[config.mk]
export PLATFORM = ihp-sg13g2
export DESIGN_NAME = ripple_add_sequencer
export DESIGN_NICKNAME = d
export VERILOG_FILES = /design/src/rtl/ripple_seq_pkg.sv /design/src/rtl/ripple_adder.sv /design/src/rtl/ripple_add_sequencer.sv
export SDC_FILE = /design/constraint.sdc
export NUM_CORES = 1
export LEC_CHECK = 0
export BUFFER_PORTS_ARGS = -buffer_cell sg13g2_buf_2
export CORE_ASPECT_RATIO = 0.8
export CORE_MARGIN = 20
export CORE_UTILIZATION = 60
export DETAILED_ROUTE_END_ITERATION = 10
export PLACE_DENSITY = 0.87
export SYNTH_ARGS = -nofsm -noshare
export SYNTH_HDL_FRONTEND = slang
export SYNTH_SLANG_ARGS = --single-unit
[constraint.sdc]
create_clock -name clk -period 3.1 [get_ports clk]
set_input_delay 0.155 -clock clk [delete_from_list [all_inputs] [get_ports clk]]
set_output_delay 0.155 -clock clk [all_outputs]
set_load 0.005 [all_outputs]
[src/rtl/ripple_seq_pkg.sv]
// ripple_seq_pkg: shared definitions for the nibble-serial adder sequencer.
//   state_t  : sequencer states (IDLE, RUN, DONE)
//   NIBBLE_W : width of the shared ripple adder slice (4)
package ripple_seq_pkg;

    localparam int NIBBLE_W = 4;

    typedef enum logic [1:0] {
        IDLE = 2'd0,
        RUN  = 2'd1,
        DONE = 2'd2
    } state_t;

endpackage

[src/rtl/ripple_adder.sv]
// ripple_adder: 4-bit ripple-carry adder, the single arithmetic resource
// that the sequencer time-shares across nibbles.
//   sum  [3:0] out : a + b + cin, low 4 bits
//   cout       out : carry out of bit 3
//   a, b [3:0] in  : addends
//   cin        in  : carry in to bit 0
module ripple_adder
    import ripple_seq_pkg::*;
(
    output logic [NIBBLE_W-1:0] sum,
    output logic                cout,
    input  logic [NIBBLE_W-1:0] a,
    input  logic [NIBBLE_W-1:0] b,
    input  logic                cin
);

    logic [NIBBLE_W:0] c;

    assign c[0] = cin;

    for (genvar i = 0; i < NIBBLE_W; i++) begin : g_fa
        assign sum[i]   = a[i] ^ b[i] ^ c[i];
        assign c[i+1]   = (a[i] & b[i]) | (c[i] & (a[i] ^ b[i]));
    end

    assign cout = c[NIBBLE_W];

endmodule

[src/rtl/ripple_add_sequencer.sv]
// ripple_add_sequencer: adds two WIDTH-bit operands one nibble per clock,
// LSB nibble first, through one shared 4-bit ripple_adder. The carry out of
// each nibble is registered and fed back as the carry in of the next.
//
// Ports:
//   clk, rst            : clock, synchronous active-high reset
//   in_valid / in_ready : operand handshake (in_ready high only in IDLE)
//   a, b [WIDTH-1:0]    : operands, captured on the accept edge only
//   cin                 : initial carry into nibble 0
//   op                  : 0 add, 1 subtract (only with RIPPLE_SEQ_SUB_EN)
//   out_valid/out_ready : result handshake (out_valid high only in DONE)
//   sum [WIDTH-1:0]     : result, stable throughout DONE
//   cout                : carry out of bit WIDTH-1 (1 = no borrow on subtract)
//
// Build option: define RIPPLE_SEQ_SUB_EN to add the op port and subtract
// support (B latched inverted, initial carry forced to 1).
//
// WIDTH must be a multiple of 4 and at least 4.
module ripple_add_sequencer
    import ripple_seq_pkg::*;
#(
    parameter int WIDTH = 16
) (
    input  logic             clk,
    input  logic             rst,
    input  logic             in_valid,
    output logic             in_ready,
    input  logic [WIDTH-1:0] a,
    input  logic [WIDTH-1:0] b,
    input  logic             cin,
`ifdef RIPPLE_SEQ_SUB_EN
    input  logic             op,
`endif
    output logic             out_valid,
    input  logic             out_ready,
    output logic [WIDTH-1:0] sum,
    output logic             cout
);

    localparam int NIB = WIDTH / NIBBLE_W;
    localparam int CW  = (NIB > 1) ? $clog2(NIB) : 1;

    state_t                state;
    logic [WIDTH-1:0]      a_q;
    logic [WIDTH-1:0]      b_q;
    logic [WIDTH-1:0]      sum_q;
    logic                  carry_q;
    logic [CW-1:0]         idx;

    logic [WIDTH-1:0]      b_in;
    logic                  c_in;
    logic [NIBBLE_W-1:0]   nib_a;
    logic [NIBBLE_W-1:0]   nib_b;
    logic [NIBBLE_W-1:0]   nib_sum;
    logic                  nib_cout;

    // Two's-complement subtract reuses the adder: a + ~b + 1.
`ifdef RIPPLE_SEQ_SUB_EN
    assign b_in = op ? ~b : b;
    assign c_in = op | cin;
`else
    assign b_in = b;
    assign c_in = cin;
`endif

    assign nib_a = a_q[idx*NIBBLE_W +: NIBBLE_W];
    assign nib_b = b_q[idx*NIBBLE_W +: NIBBLE_W];

    ripple_adder u_adder (
        .sum  (nib_sum),
        .cout (nib_cout),
        .a    (nib_a),
        .b    (nib_b),
        .cin  (carry_q)
    );

    always_ff @(posedge clk) begin
        if (rst) begin
            state   <= IDLE;
            a_q     <= '0;
            b_q     <= '0;
            sum_q   <= '0;
            carry_q <= 1'b0;
            idx     <= '0;
        end else begin
            case (state)
                IDLE: begin
                    if (in_valid) begin
                        a_q     <= a;
                        b_q     <= b_in;
                        carry_q <= c_in;
                        idx     <= '0;
                        state   <= RUN;
                    end
                end
                RUN: begin
                    sum_q[idx*NIBBLE_W +: NIBBLE_W] <= nib_sum;
                    carry_q                         <= nib_cout;
                    if (idx == CW'(NIB - 1))
                        state <= DONE;
                    else
                        idx <= idx + 1'b1;
                end
                DONE: begin
                    if (out_ready)
                        state <= IDLE;
                end
                default: state <= IDLE;
            endcase
        end
    end

    // Handshake outputs decode registered state only, so there is no
    // combinational path from in_valid or out_ready.
    assign in_ready  = (state == IDLE);
    assign out_valid = (state == DONE);
    assign sum       = sum_q;
    assign cout      = carry_q;

endmodule

==> run_results.csv, run 1 <==
group,metric,value,unit
clocking,holdBufCountCts,0,
final_layout,layout_overhead_on_the_synthesized_area,18.4,%
critical_path,r2r_cells,6,
sta,fmaxAchievable,530,MHz
critical_path,cp_slowest_cell,"a221oi_1",
sta,setup_viol,0,
power_and_ir_drop,power_frac_clock,18.5,%
die,die-width,143,um
final_layout,multi_input_comb_area,0.00220,mm^2
final_layout,final_nets,462,
synthesis,yosysSeqAreaShare,50.8,%
critical_path,r2r_setup_slack,1.21,ns
synthesis,yosys.cell_count.top_type,"nand2_1",
routing,vias_per_cell,5.73,
grt,grt_use_total,7.83,%
clocking,cts.sink_count,53,
sta,fin_crit,1.89,ns
synthesis,syn-instance-count,307,
critical_path,timing.critical_path.required,3.20,ns
synthesis,synth.top_cells.by_count,"nand2_1 (75), dfrbpq_1 (53), a21oi_1 (40)",
sta,fanout_violations,0,
die,core-area,0.00815,mm^2
die,ios,56,
power_and_ir_drop,p_seq_share,71.8,%
synthesis,synth-warning-count,1,
grt,grt_pass1_vias,2469,
critical_path,r2r-start,"idx[0]$_SDFFE_PP0P_",
min_path,worstHoldPathType,"input pin to flop",
synthesis,synth_xor_xnor_area_share,1.99,%
critical_path,startpoint,"idx[0]$_SDFFE_PP0P_",
synthesis,synthDominantCellAreaShare,50.8,%
power_and_ir_drop,internal_power,1.13,mW
final_layout,final_design_area_no_fill,0.00606,mm^2
power_and_ir_drop,worst_ir_drop_vdd,2200,uV
routing,detail_route.drc_violations,0,
power_and_ir_drop,powerDensity,224,mW/mm^2
synthesis,mapped_cell_area,0.00511,mm^2
sta,rsz_0062_raised_after_global_routing,"no",
clocking,cts_inserted_buffers,9,
grt,leftover_overflow_at_the_end_of_global_routing,0,
sta,fin_worst_skew,0.00396,ns
synthesis,synth_simple_gate_area_share,23.3,%
placed_design,dpl.hpwl,7830,um
sta,max_slew.worst_pin.slew,0.594,ns
synthesis,ys_top_cells_by_area,"dfrbpq_1 (51%), nand2_1 (11%), a21oi_1 (7.1%)",
power_and_ir_drop,net-switching-power,229,uW
power_and_ir_drop,part_of_the_total_power_dissipated_in_combinational_logic,9.7,%
power_and_ir_drop,power.leakage,158,nW
sta,report.final.slew_viol_count,0,
final_layout,n_fill_cell,382,
routing,count_of_tritonroute_iterations_in_the_first_routing_pass,4,
die,taps,0,
clocking,insertion_delay_of_the_later_clocked_pin_in_the_worst_skew_pair,0.23,ns
flow_run,drv.max_cap_violation_count,0,
sta,max_slew_margin,76.3,%
synthesis,synth_mux_area_share,5.96,%
synthesis,synth_compound_area_share,11.9,%
power_and_ir_drop,p_sw_share,16.9,%
synthesis,avgSynthCellArea,16.7,um^2
grt,antenna_found_initial,0,
clocking,postCtsSetupBuffers,0,
placed_design,postPlaceCellArea,0.00591,mm^2
routing,vias,2440,
routing,drtIter0Drc,98,
routing,drt.antenna.violating_nets,0,
routing,routedWlPerCell,22.5,um
synthesis,netlist-cell-type-count,29,
sta,hold_viol_final,0,
power_and_ir_drop,design_power_total,1.36,mW
routing,drt_wl_total,9610,um
critical_path,endpoint_of_the_most_critical_setup_path,"sum[3]$_SDFFE_PP0P_",
sta,setup_total_negative_slack,0,ns
placed_design,final_gp_congestion,0.506,
critical_path,worst-endpoint-arrival,1.99,ns
critical_path,largest_stage_delay_worst_path,0.52,ns
synthesis,synth-seq-cells,53,
clocking,cts_resized,0,
die,initial_core_util,62.7,%
final_layout,register_area,0.00260,mm^2
clocking,htree_num_levels,3,
critical_path,critical_path.endpoint_type,"flop",
die,core.rowCount,21,
grt,grt_first_pass_wirelength,15500,um
sta,final_min_period_over_clock_period,60.9,%
die,die_h,123,um
synthesis,synth_top_flop_cell,"dfrbpq_1",
synthesis,synth_comb_area_leader,"simple AND/OR/NAND/NOR gates",
die,floorplan.die_area,0.0176,mm^2
clocking,root_buffer,"buf_4",
final_layout,post_route_cells_drive_above_1_share,15.7,%
critical_path,crit_fanout,8,
placed_design,buffer_ports.inserted,55,
clocking,cts_tree,"built",
synthesis,netlist.top_cell.by_area,"dfrbpq_1",
final_layout,insertedDiodeCount,0,
critical_path,timing_worst_setup_path_type,"flop to flop",
sta,fin_worst_hold_slack,0.0874,ns
critical_path,critical_path.reg2reg.endpoint,"sum[3]$_SDFFE_PP0P_",
outcome,outcome,"complete, no violations",
grt,pin_count_of_the_biggest_net_entering_global_routing,9,
critical_path,worst_setup_path_start_kind,"flop",
clocking,clock_tree.buffer_depth,2,
critical_path,crit_chain,"buf_1 > mux4_1 > a22oi_1 > a221oi_1 > nor4_1 > nand3b_1",
clocking,clkSlewWorstSetupHoldPaths,0.05,ns
## per-layer routing
| layer | vias up | track usage, % | wire, um |
|---|---|---|---|
| Metal5 | - | 0 | 0 |
| Metal4 | 0 | 0 | 229 |
| Metal3 | 55 | 12.3 | 4130 |
| Metal2 | 1109 | 19.7 | 5250 |
| Metal1 | 1276 | - | - |
## cells by family after synthesis
group	after synthesis
buffers and inverters	34
other	1
XOR/XNOR	7
flip-flops	53
AND/OR/NAND/NOR	141
multiplexers	8
AO/OA/AOI/OAI	63
## metrics by stage
step | util (%) | worst slack [ns] | instances
final | 74.3 | 1.21 | 426
after CTS | 74.3 | 1.28 | 426
after floorplan | - | 1.86 | 359
after global routing | 74.3 | 1.11 | 426
after global placement | 72.5 | 1.44 | 414
after detailed placement | 72.5 | 1.29 | 414
## worst min-delay path by stage
stage / depth (start not counted) / to / startpoint
after floorplan: 2 / a_q[0]$_SDFFE_PP0P_ / a[0]
after global placement: 2 / sum[5]$_SDFFE_PP0P_ / sum[5]$_SDFFE_PP0P_
after detailed placement: 2 / sum[13]$_SDFFE_PP0P_ / sum[13]$_SDFFE_PP0P_
after CTS: 3 / b_q[5]$_SDFFE_PP0P_ / b[5]
after global routing: 3 / b_q[5]$_SDFFE_PP0P_ / b[5]
final: 3 / b_q[5]$_SDFFE_PP0P_ / b[5]
## power groups by stage
stage / clock network (mW) / registers (mW) / logic [mW]
after floorplan: 0 / 0.980 / 0.0954
after global placement: 0 / 0.986 / 0.125
after detailed placement: 0 / 0.987 / 0.130
after CTS: 0.257 / 0.974 / 0.130
after global routing: 0.287 / 0.975 / 0.146
final: 0.250 / 0.974 / 0.132
## critical path, delay by kind of cell (launching register included)
kind	cells	cell delay [ns]
and+or+nand+nor	2	0.29
muxes	1	0.29
buffers and inverters	1	0.23
DFF	1	0.28
AOI/OAI and AO/OA	2	0.66
## flip-flops by register name, summed over array words and instances (netlist names)
name	flops
a_q	16
state	2
sum	16
b_q	16
idx	2
cout	1
## cell type report
cell class	count	area share, %
Sequential cell	53	42.9
Tie cell	53	6.35
Inverter	12	1.08
Timing Repair Buffer	77	10.9
Multi-Input combinational cell	219	36.4
Clock inverter	3	0.270
Clock buffer	9	2.16
## layout by cell type, fill, tap and decap left out, types with 3 or more instances in the layout
cell and count:
or2_1 4, nand2_1 75, mux4_1 8, a22oi_1 6, and2_1 3, buf_1 22
buf_4 9, nor2_1 9, nand3_1 8, a221oi_1 3, and3_1 3, nand2b_1 5
nor4_1 5, a21oi_1 40, xnor2_1 6, inv_1 15, nor2b_1 10, buf_2 55
tiehi 53, dfrbpq_1 53, o21ai_1 12, nor3_1 12, nand3b_1 5
Note: power is estimated with default switching activity, not from simulation.
==> run 2: changes to the inputs <==
Settings changed: CORE_UTILIZATION 60 to 56, PLACE_DENSITY 0.87 to 0.82.
Clock period 3.1 ns to 2 ns, I/O delays scaled along.
==> run 2 against run 1 <==
Compared with the run above: total power up 55%; worst hold slack worse by 0.058 ns; die area up 5.0%; largest cell class unchanged; wire length down 4.6%; critical path depth unchanged; first-iteration DRC count down 21%.
==> run_results.csv, run 2 (synthesis results as in run 1) <==
group,metric,value,unit
power_and_ir_drop,power.leakage,178,nW
routing,drtIter0Drc,77,
grt,grt_use_total,7.07,%
routing,count_of_tritonroute_iterations_in_the_first_routing_pass,4,
placed_design,placedCellCount,414,
sta,setup_total_negative_slack,0,ns
critical_path,cp_slowest_cell,"a221oi_1",
final_layout,leading_cell_type_in_the_layout_fill_and_taps_excluded,"nand2_1",
critical_path,startpoint,"idx[0]$_SDFFE_PP0P_",
clocking,clkSlewWorstSetupHoldPaths,0.05,ns
min_path,min_path_cells,2,
routing,dr_wl_metal3,4330,um
sta,setup_viol,0,
routing,routedLengthmetal2,4680,um
routing,drt.antenna.violating_nets,0,
sta,fin_crit,1.71,ns
power_and_ir_drop,powerDensity,347,mW/mm^2
die,die_h,125,um
clocking,root_buffer,"buf_4",
clocking,cts_inserted_buffers,9,
routing,vias_per_cell,5.44,
outcome,outcome,"complete, no violations",
flow_run,drv.max_cap_violation_count,0,
grt,pin_count_of_the_biggest_net_entering_global_routing,9,
clocking,cts_resized,0,
sta,max_slew_margin,79.8,%
routing,detail_route.drc_violations,0,
critical_path,worst_setup_path_start_kind,"flop",
power_and_ir_drop,worst_ir_drop_vdd,16000,uV
placed_design,final_gp_congestion,0.497,
power_and_ir_drop,design_power_total,2.10,mW
routing,top_signal_layer_used,"Metal4",
routing,drt_wl_total,9160,um
die,die-width,147,um
routing,vias,2317,
die,ios,56,
clocking,insertion_delay_of_the_later_clocked_pin_in_the_worst_skew_pair,0.24,ns
sta,fanout_violations,0,
sta,hold_viol_final,0,
grt,grt_pass1_vias,2365,
clocking,htree_num_levels,3,
sta,fin_worst_hold_slack,0.0296,ns
die,core.rowCount,21,
final_layout,insertedDiodeCount,0,
sta,max_slew.worst_pin.slew,0.506,ns
min_path,worstHoldPathType,"input pin to flop",
min_path,hp-start,"rst",
grt,grt_first_pass_wirelength,14600,um
placed_design,dpl.hpwl,7570,um
final_layout,post_route_cells_drive_above_1_share,15.7,%
placed_design,buffer_ports.inserted,55,
final_layout,layout_common_cells,"nand2_1 (75), buf_2 (55), dfrbpq_1 (53), tiehi (53), a21oi_1 (40)",
sta,final_min_period_over_clock_period,85.5,%
sta,fmaxAchievable,585,MHz
critical_path,r2r-start,"idx[0]$_SDFFE_PP0P_",
critical_path,largest_stage_delay_worst_path,0.44,ns
grt,antenna_found_initial,0,
die,initial_core_util,60.5,%
critical_path,r2r_cells,6,
grt,leftover_overflow_at_the_end_of_global_routing,0,
sta,fin_worst_skew,0.00315,ns
clocking,cts_tree,"built",
sta,report.final.slew_viol_count,0,
clocking,postCtsSetupBuffers,0,
sta,rsz_0062_raised_after_global_routing,"no",
final_layout,final_nets,462,
critical_path,worst-endpoint-arrival,1.82,ns
final_layout,layout_overhead_on_the_synthesized_area,18.4,%
clocking,clock_tree.buffer_depth,2,
clocking,holdBufCountCts,0,
die,taps,0,
routing,dr_wl_metal4,159,um
final_layout,layout.cells.non_filler,426,
die,floorplan.die_area,0.0184,mm^2
routing,routedWlPerCell,21.5,um
critical_path,crit_fanout,8,
critical_path,timing.critical_path.required,2.11,ns
die,core-area,0.00846,mm^2
clocking,cts.sink_count,53,
critical_path,crit_chain,"buf_1 > mux4_1 > inv_1 > a221oi_1 > nor4_1 > nand3b_1",
critical_path,timing_worst_setup_path_type,"flop to flop",
critical_path,critical_path.endpoint_type,"flop",
-- run 2: cell counts in the layout (fill, tap and decap cells not counted) --
Identical to the previous run, type by type.
-- run 2: final timing paths --
kind	slack [ns]	end
worst min-delay path	0.03	state[1]$_SDFFE_PP0P_
worst max-delay path	0.29	sum[15]$_SDFFE_PP0P_
worst max register to register	0.29	sum[15]$_SDFFE_PP0P_
worst min register to register	0.29	sum[5]$_SDFFE_PP0P_
-- run 2: cell type report --
cell class                 count  area [um^2]
tie                           53          385
multi-input combinational    219         2200
inverter                      12         65.3
sequential                    53         2600
fill                         398         2400
clock buffer                   9          131
timing repair buffer          77          659
clock inverter                 3         16.3
-- run 2: per-stage QoR --
step	worst slack (ns)	area (um^2)	util, %
2_1_floorplan	0.763	5490	-
3_3_place_gp	0.366	5910	69.9
3_5_place_dp	0.308	5910	69.9
4_1_cts	0.294	6060	71.6
5_1_grt	0.193	6060	71.6
6_report	0.290	6060	71.6
-- run 2: layer usage --
metal	global-route usage, %	vias to the layer above
Metal5	0	-
Metal4	0	0
Metal3	12.1	30
Metal2	16.8	1011
Metal1	-	1276
-- run 2: report_power, final --
group	internal (mW)	switching, mW
combinational	0.0891	0.111
clock	0.170	0.222
sequential	1.49	0.0231
-- run 2: worst max-delay path, delay by kind of cell (launching register included) --
kind | cells | cell delay [ns]
buffers and inverters | 2 | 0.26
and+or+nand+nor | 2 | 0.25
muxes | 1 | 0.26
AOI/OAI and AO/OA | 1 | 0.44
DFF | 1 | 0.37
==> run 3: changes to the inputs <==
Settings changed: ABC_AREA set to 1, CORE_UTILIZATION 56 to 55, PLACE_DENSITY 0.82 to 0.81.
==> run 3 against run 2 <==
Compared with the run above: setup slack improved by 0.084 ns; final cell count rose by 1.6%; clock power is essentially flat; sequential share of layout area up 2.3 points; fmax grew 5.2%; first-iteration DRC count rose by 70%; clock skew increased by 0.0024 ns; wire length down 2.8%; register-to-register slack better by 0.08 ns; sequential cell count stayed put.
==> run_results.csv, run 3 <==
group,metric,value,unit
sta,fin_crit,1.63,ns
clocking,htree_num_levels,3,
sta,hold_viol_final,0,
routing,drt_wl_total,8900,um
die,floorplan.die_area,0.0175,mm^2
synthesis,netlist.top_cell.by_area,"dfrbpq_1",
clocking,holdBufCountCts,0,
die,ios,56,
placed_design,buffer_ports.inserted,55,
power_and_ir_drop,power_frac_clock,18.1,%
critical_path,path_delay_family,"simple AND/OR/NAND/NOR gates",
final_layout,insertedDiodeCount,0,
clocking,cts_inserted_buffers,9,
power_and_ir_drop,p_seq_share,70.9,%
sta,setup_total_negative_slack,0,ns
power_and_ir_drop,net-switching-power,400,uW
final_layout,multi_input_comb_area,0.00166,mm^2
sta,max_slew_margin,85.9,%
sta,report.final.slew_viol_count,0,
die,taps,0,
sta,fmaxAchievable,615,MHz
synthesis,syn-instance-count,303,
routing,dr_wl_metal4,156,um
routing,count_of_tritonroute_iterations_in_the_first_routing_pass,4,
critical_path,largest_stage_delay_worst_path,0.22,ns
grt,grt_pass1_vias,2301,
synthesis,avgSynthCellArea,15.5,um^2
final_layout,final_nets,469,
placed_design,dpl.hpwl,7330,um
critical_path,timing.critical_path.required,2.11,ns
placed_design,final_gp_congestion,0.506,
die,core-area,0.00815,mm^2
critical_path,crit_chain,"buf_1 > nor2_2 > buf_1 > nand2_1 > nand2_1 > nor2_1 > nand2_1 > a21oi_1 > o21ai_1 > nand2_1 > nand2_2 > xnor2_1 > a21oi_1",
die,die_h,123,um
placed_design,dp_worst_setup_slack,0.422,ns
routing,routedWlPerCell,20.6,um
power_and_ir_drop,worst_ir_drop_vdd,5260,uV
critical_path,worst-endpoint-arrival,1.74,ns
synthesis,synth_top_flop_cell,"dfrbpq_1",
synthesis,netlist-cell-type-count,21,
min_path,worstHoldPathType,"input pin to flop",
clocking,cts_tree,"built",
synthesis,yosysSeqAreaShare,55.4,%
power_and_ir_drop,p_sw_share,18.4,%
grt,grt_first_pass_wirelength,14200,um
die,initial_core_util,57.4,%
critical_path,cp_slowest_cell,"dfrbpq_1",
synthesis,ys_top_cells_by_area,"dfrbpq_1 (55%), a21oi_1 (11%), o21ai_1 (11%)",
power_and_ir_drop,powerDensity,378,mW/mm^2
grt,grt_use_total,7.31,%
clocking,insertion_delay_of_the_later_clocked_pin_in_the_worst_skew_pair,0.24,ns
sta,setup_viol,0,
critical_path,cp.buffers_inverters,2,
synthesis,synth-warning-count,1,
clocking,clock_tree.buffer_depth,2,
synthesis,synth_simple_gate_area_share,10.3,%
final_layout,post_route_cells_drive_above_1_share,16.9,%
critical_path,worst_setup_path_start_kind,"flop",
synthesis,synthDominantCellAreaShare,55.4,%
final_layout,register_area,0.00260,mm^2
routing,vias,2196,
outcome,outcome,"complete, no violations",
sta,rsz_0062_raised_after_global_routing,"no",
critical_path,timing_worst_setup_path_type,"flop to flop",
final_layout,layout_overhead_on_the_synthesized_area,22.6,%
final_layout,layout_common_cells,"a21oi_1 (59), buf_2 (56), o21ai_1 (55)",
routing,detail_route.drc_violations,0,
synthesis,synth_mux_area_share,0,%
synthesis,mapped_cell_area,0.00468,mm^2
critical_path,crit_fanout,7,
routing,dr_wl_metal3,3880,um
sta,final_min_period_over_clock_period,81.3,%
die,die-width,143,um
grt,antenna_found_initial,0,
synthesis,synth_compound_area_share,23.2,%
clocking,cts.sink_count,53,
sta,fanout_violations,0,
power_and_ir_drop,power.leakage,175,nW
critical_path,critical_path.endpoint_type,"flop",
final_layout,leading_cell_type_in_the_layout_fill_and_taps_excluded,"a21oi_1",
routing,routedLengthmetal2,4870,um
flow_run,drv.max_cap_violation_count,0,
routing,drtIter0Drc,131,
sta,setup_slack,0.374,ns
die,core.rowCount,21,
synthesis,synth_xor_xnor_area_share,1.86,%
clocking,cts_resized,0,
synthesis,yosys.cell_count.top_type,"a21oi_1",
clocking,clkSlewWorstSetupHoldPaths,0.05,ns
final_layout,n_fill_cell,408,
clocking,root_buffer,"buf_4",
routing,vias_per_cell,5.07,
sta,max_slew.worst_pin.slew,0.354,ns
grt,leftover_overflow_at_the_end_of_global_routing,0,
clocking,postCtsSetupBuffers,0,
grt,pin_count_of_the_biggest_net_entering_global_routing,9,
power_and_ir_drop,part_of_the_total_power_dissipated_in_combinational_logic,11.0,%
routing,drt.antenna.violating_nets,0,
sta,fin_worst_skew,0.00559,ns
synthesis,synth.top_cells.by_count,"a21oi_1 (59), o21ai_1 (55), dfrbpq_1 (53)",
power_and_ir_drop,internal_power,1.77,mW
synthesis,synth-seq-cells,53,
synthesis,synth_comb_area_leader,"compound AO/OA/AOI/OAI gates",
critical_path,worst_path_most_repeated_cell,"nand2_1",
==> run 3: cell count changes after synthesis, sizes merged, moves of 10 or more <==
cell	previous run	this run
nor3	12	1
nand2	75	31
a21oi	41	59
nor2	9	19
o21ai	12	55
inv	12	50
nor2b	10	0
==> run 3: cell type report <==
cell class	count	area share (%)
clock buffer	9	2.27
clock inverter	3	0.284
inverter	50	4.80
multi-input combinational	185	28.8
sequential	53	45.2
tie	53	6.70
timing repair buffer	80	11.9
==> run 3: power groups by stage <==
stage	clock [mW]	sequential, mW	combinational [mW]
final	0.393	1.54	0.238
after global placement	0	1.56	0.227
after CTS	0.406	1.54	0.236
after detailed placement	0	1.56	0.235
after floorplan	0	1.55	0.153
after global routing	0.437	1.54	0.271
==> run 3: through the flow <==
step | util [%] | cell area (um^2) | std cells | hold slack [ns] | total power [mW]
floorplan | - | 5060 | 355 | 0.153 | 1.70
global placement | 68.6 | 5600 | 421 | 0.271 | 1.79
detailed placement | 68.6 | 5600 | 421 | 0.271 | 1.80
CTS | 70.4 | 5740 | 433 | 0.0100 | 2.18
global route | 70.4 | 5740 | 433 | 0.00637 | 2.25
finish | 70.4 | 5740 | 433 | 0.0253 | 2.17
==> run 3: layer usage <==
layer / track usage [%] / share of wire, % / vias to the layer above
Metal5: 0 / 0 / -
Metal4: 0 / 1.8 / 0
Metal3: 11.9 / 44 / 27
Metal2: 17.9 / 55 / 927
Metal1: - / - / 1242
==> run 3: worst register-to-register path, stage delays in order, from the launching register on <==
cell      delay, ns
dfrbpq_1       0.22
buf_1          0.17
nor2_2         0.08
buf_1          0.13
nand2_1        0.05
nand2_1        0.05
nor2_1         0.11
nand2_1        0.09
a21oi_1        0.12
o21ai_1        0.11
nand2_1        0.06
nand2_2        0.06
xnor2_1        0.15
a21oi_1        0.09
==> run 3: worst paths after layout <==
check | startpoint | to | slack [ns] | depth (start not counted)
worst min register to register | a_q[15]$_SDFFE_PP0P_ | a_q[15]$_SDFFE_PP0P_ | 0.30 | 2
worst min-delay path | rst | state[0]$_SDFFE_PP0P_ | 0.03 | 2
worst max-delay path | idx[1]$_SDFFE_PP0P_ | sum[11]$_SDFFE_PP0P_ | 0.37 | 13
worst max register to register | idx[1]$_SDFFE_PP0P_ | sum[11]$_SDFFE_PP0P_ | 0.37 | 13
==> run 3: cell families after synthesis <==
kind of cell              Yosys count
AOI/OAI and AO/OA                 118
buffers and inverters              64
and+or+nand+nor                    61
other                               1
DFF                                53
xor gates and xnor gates            6
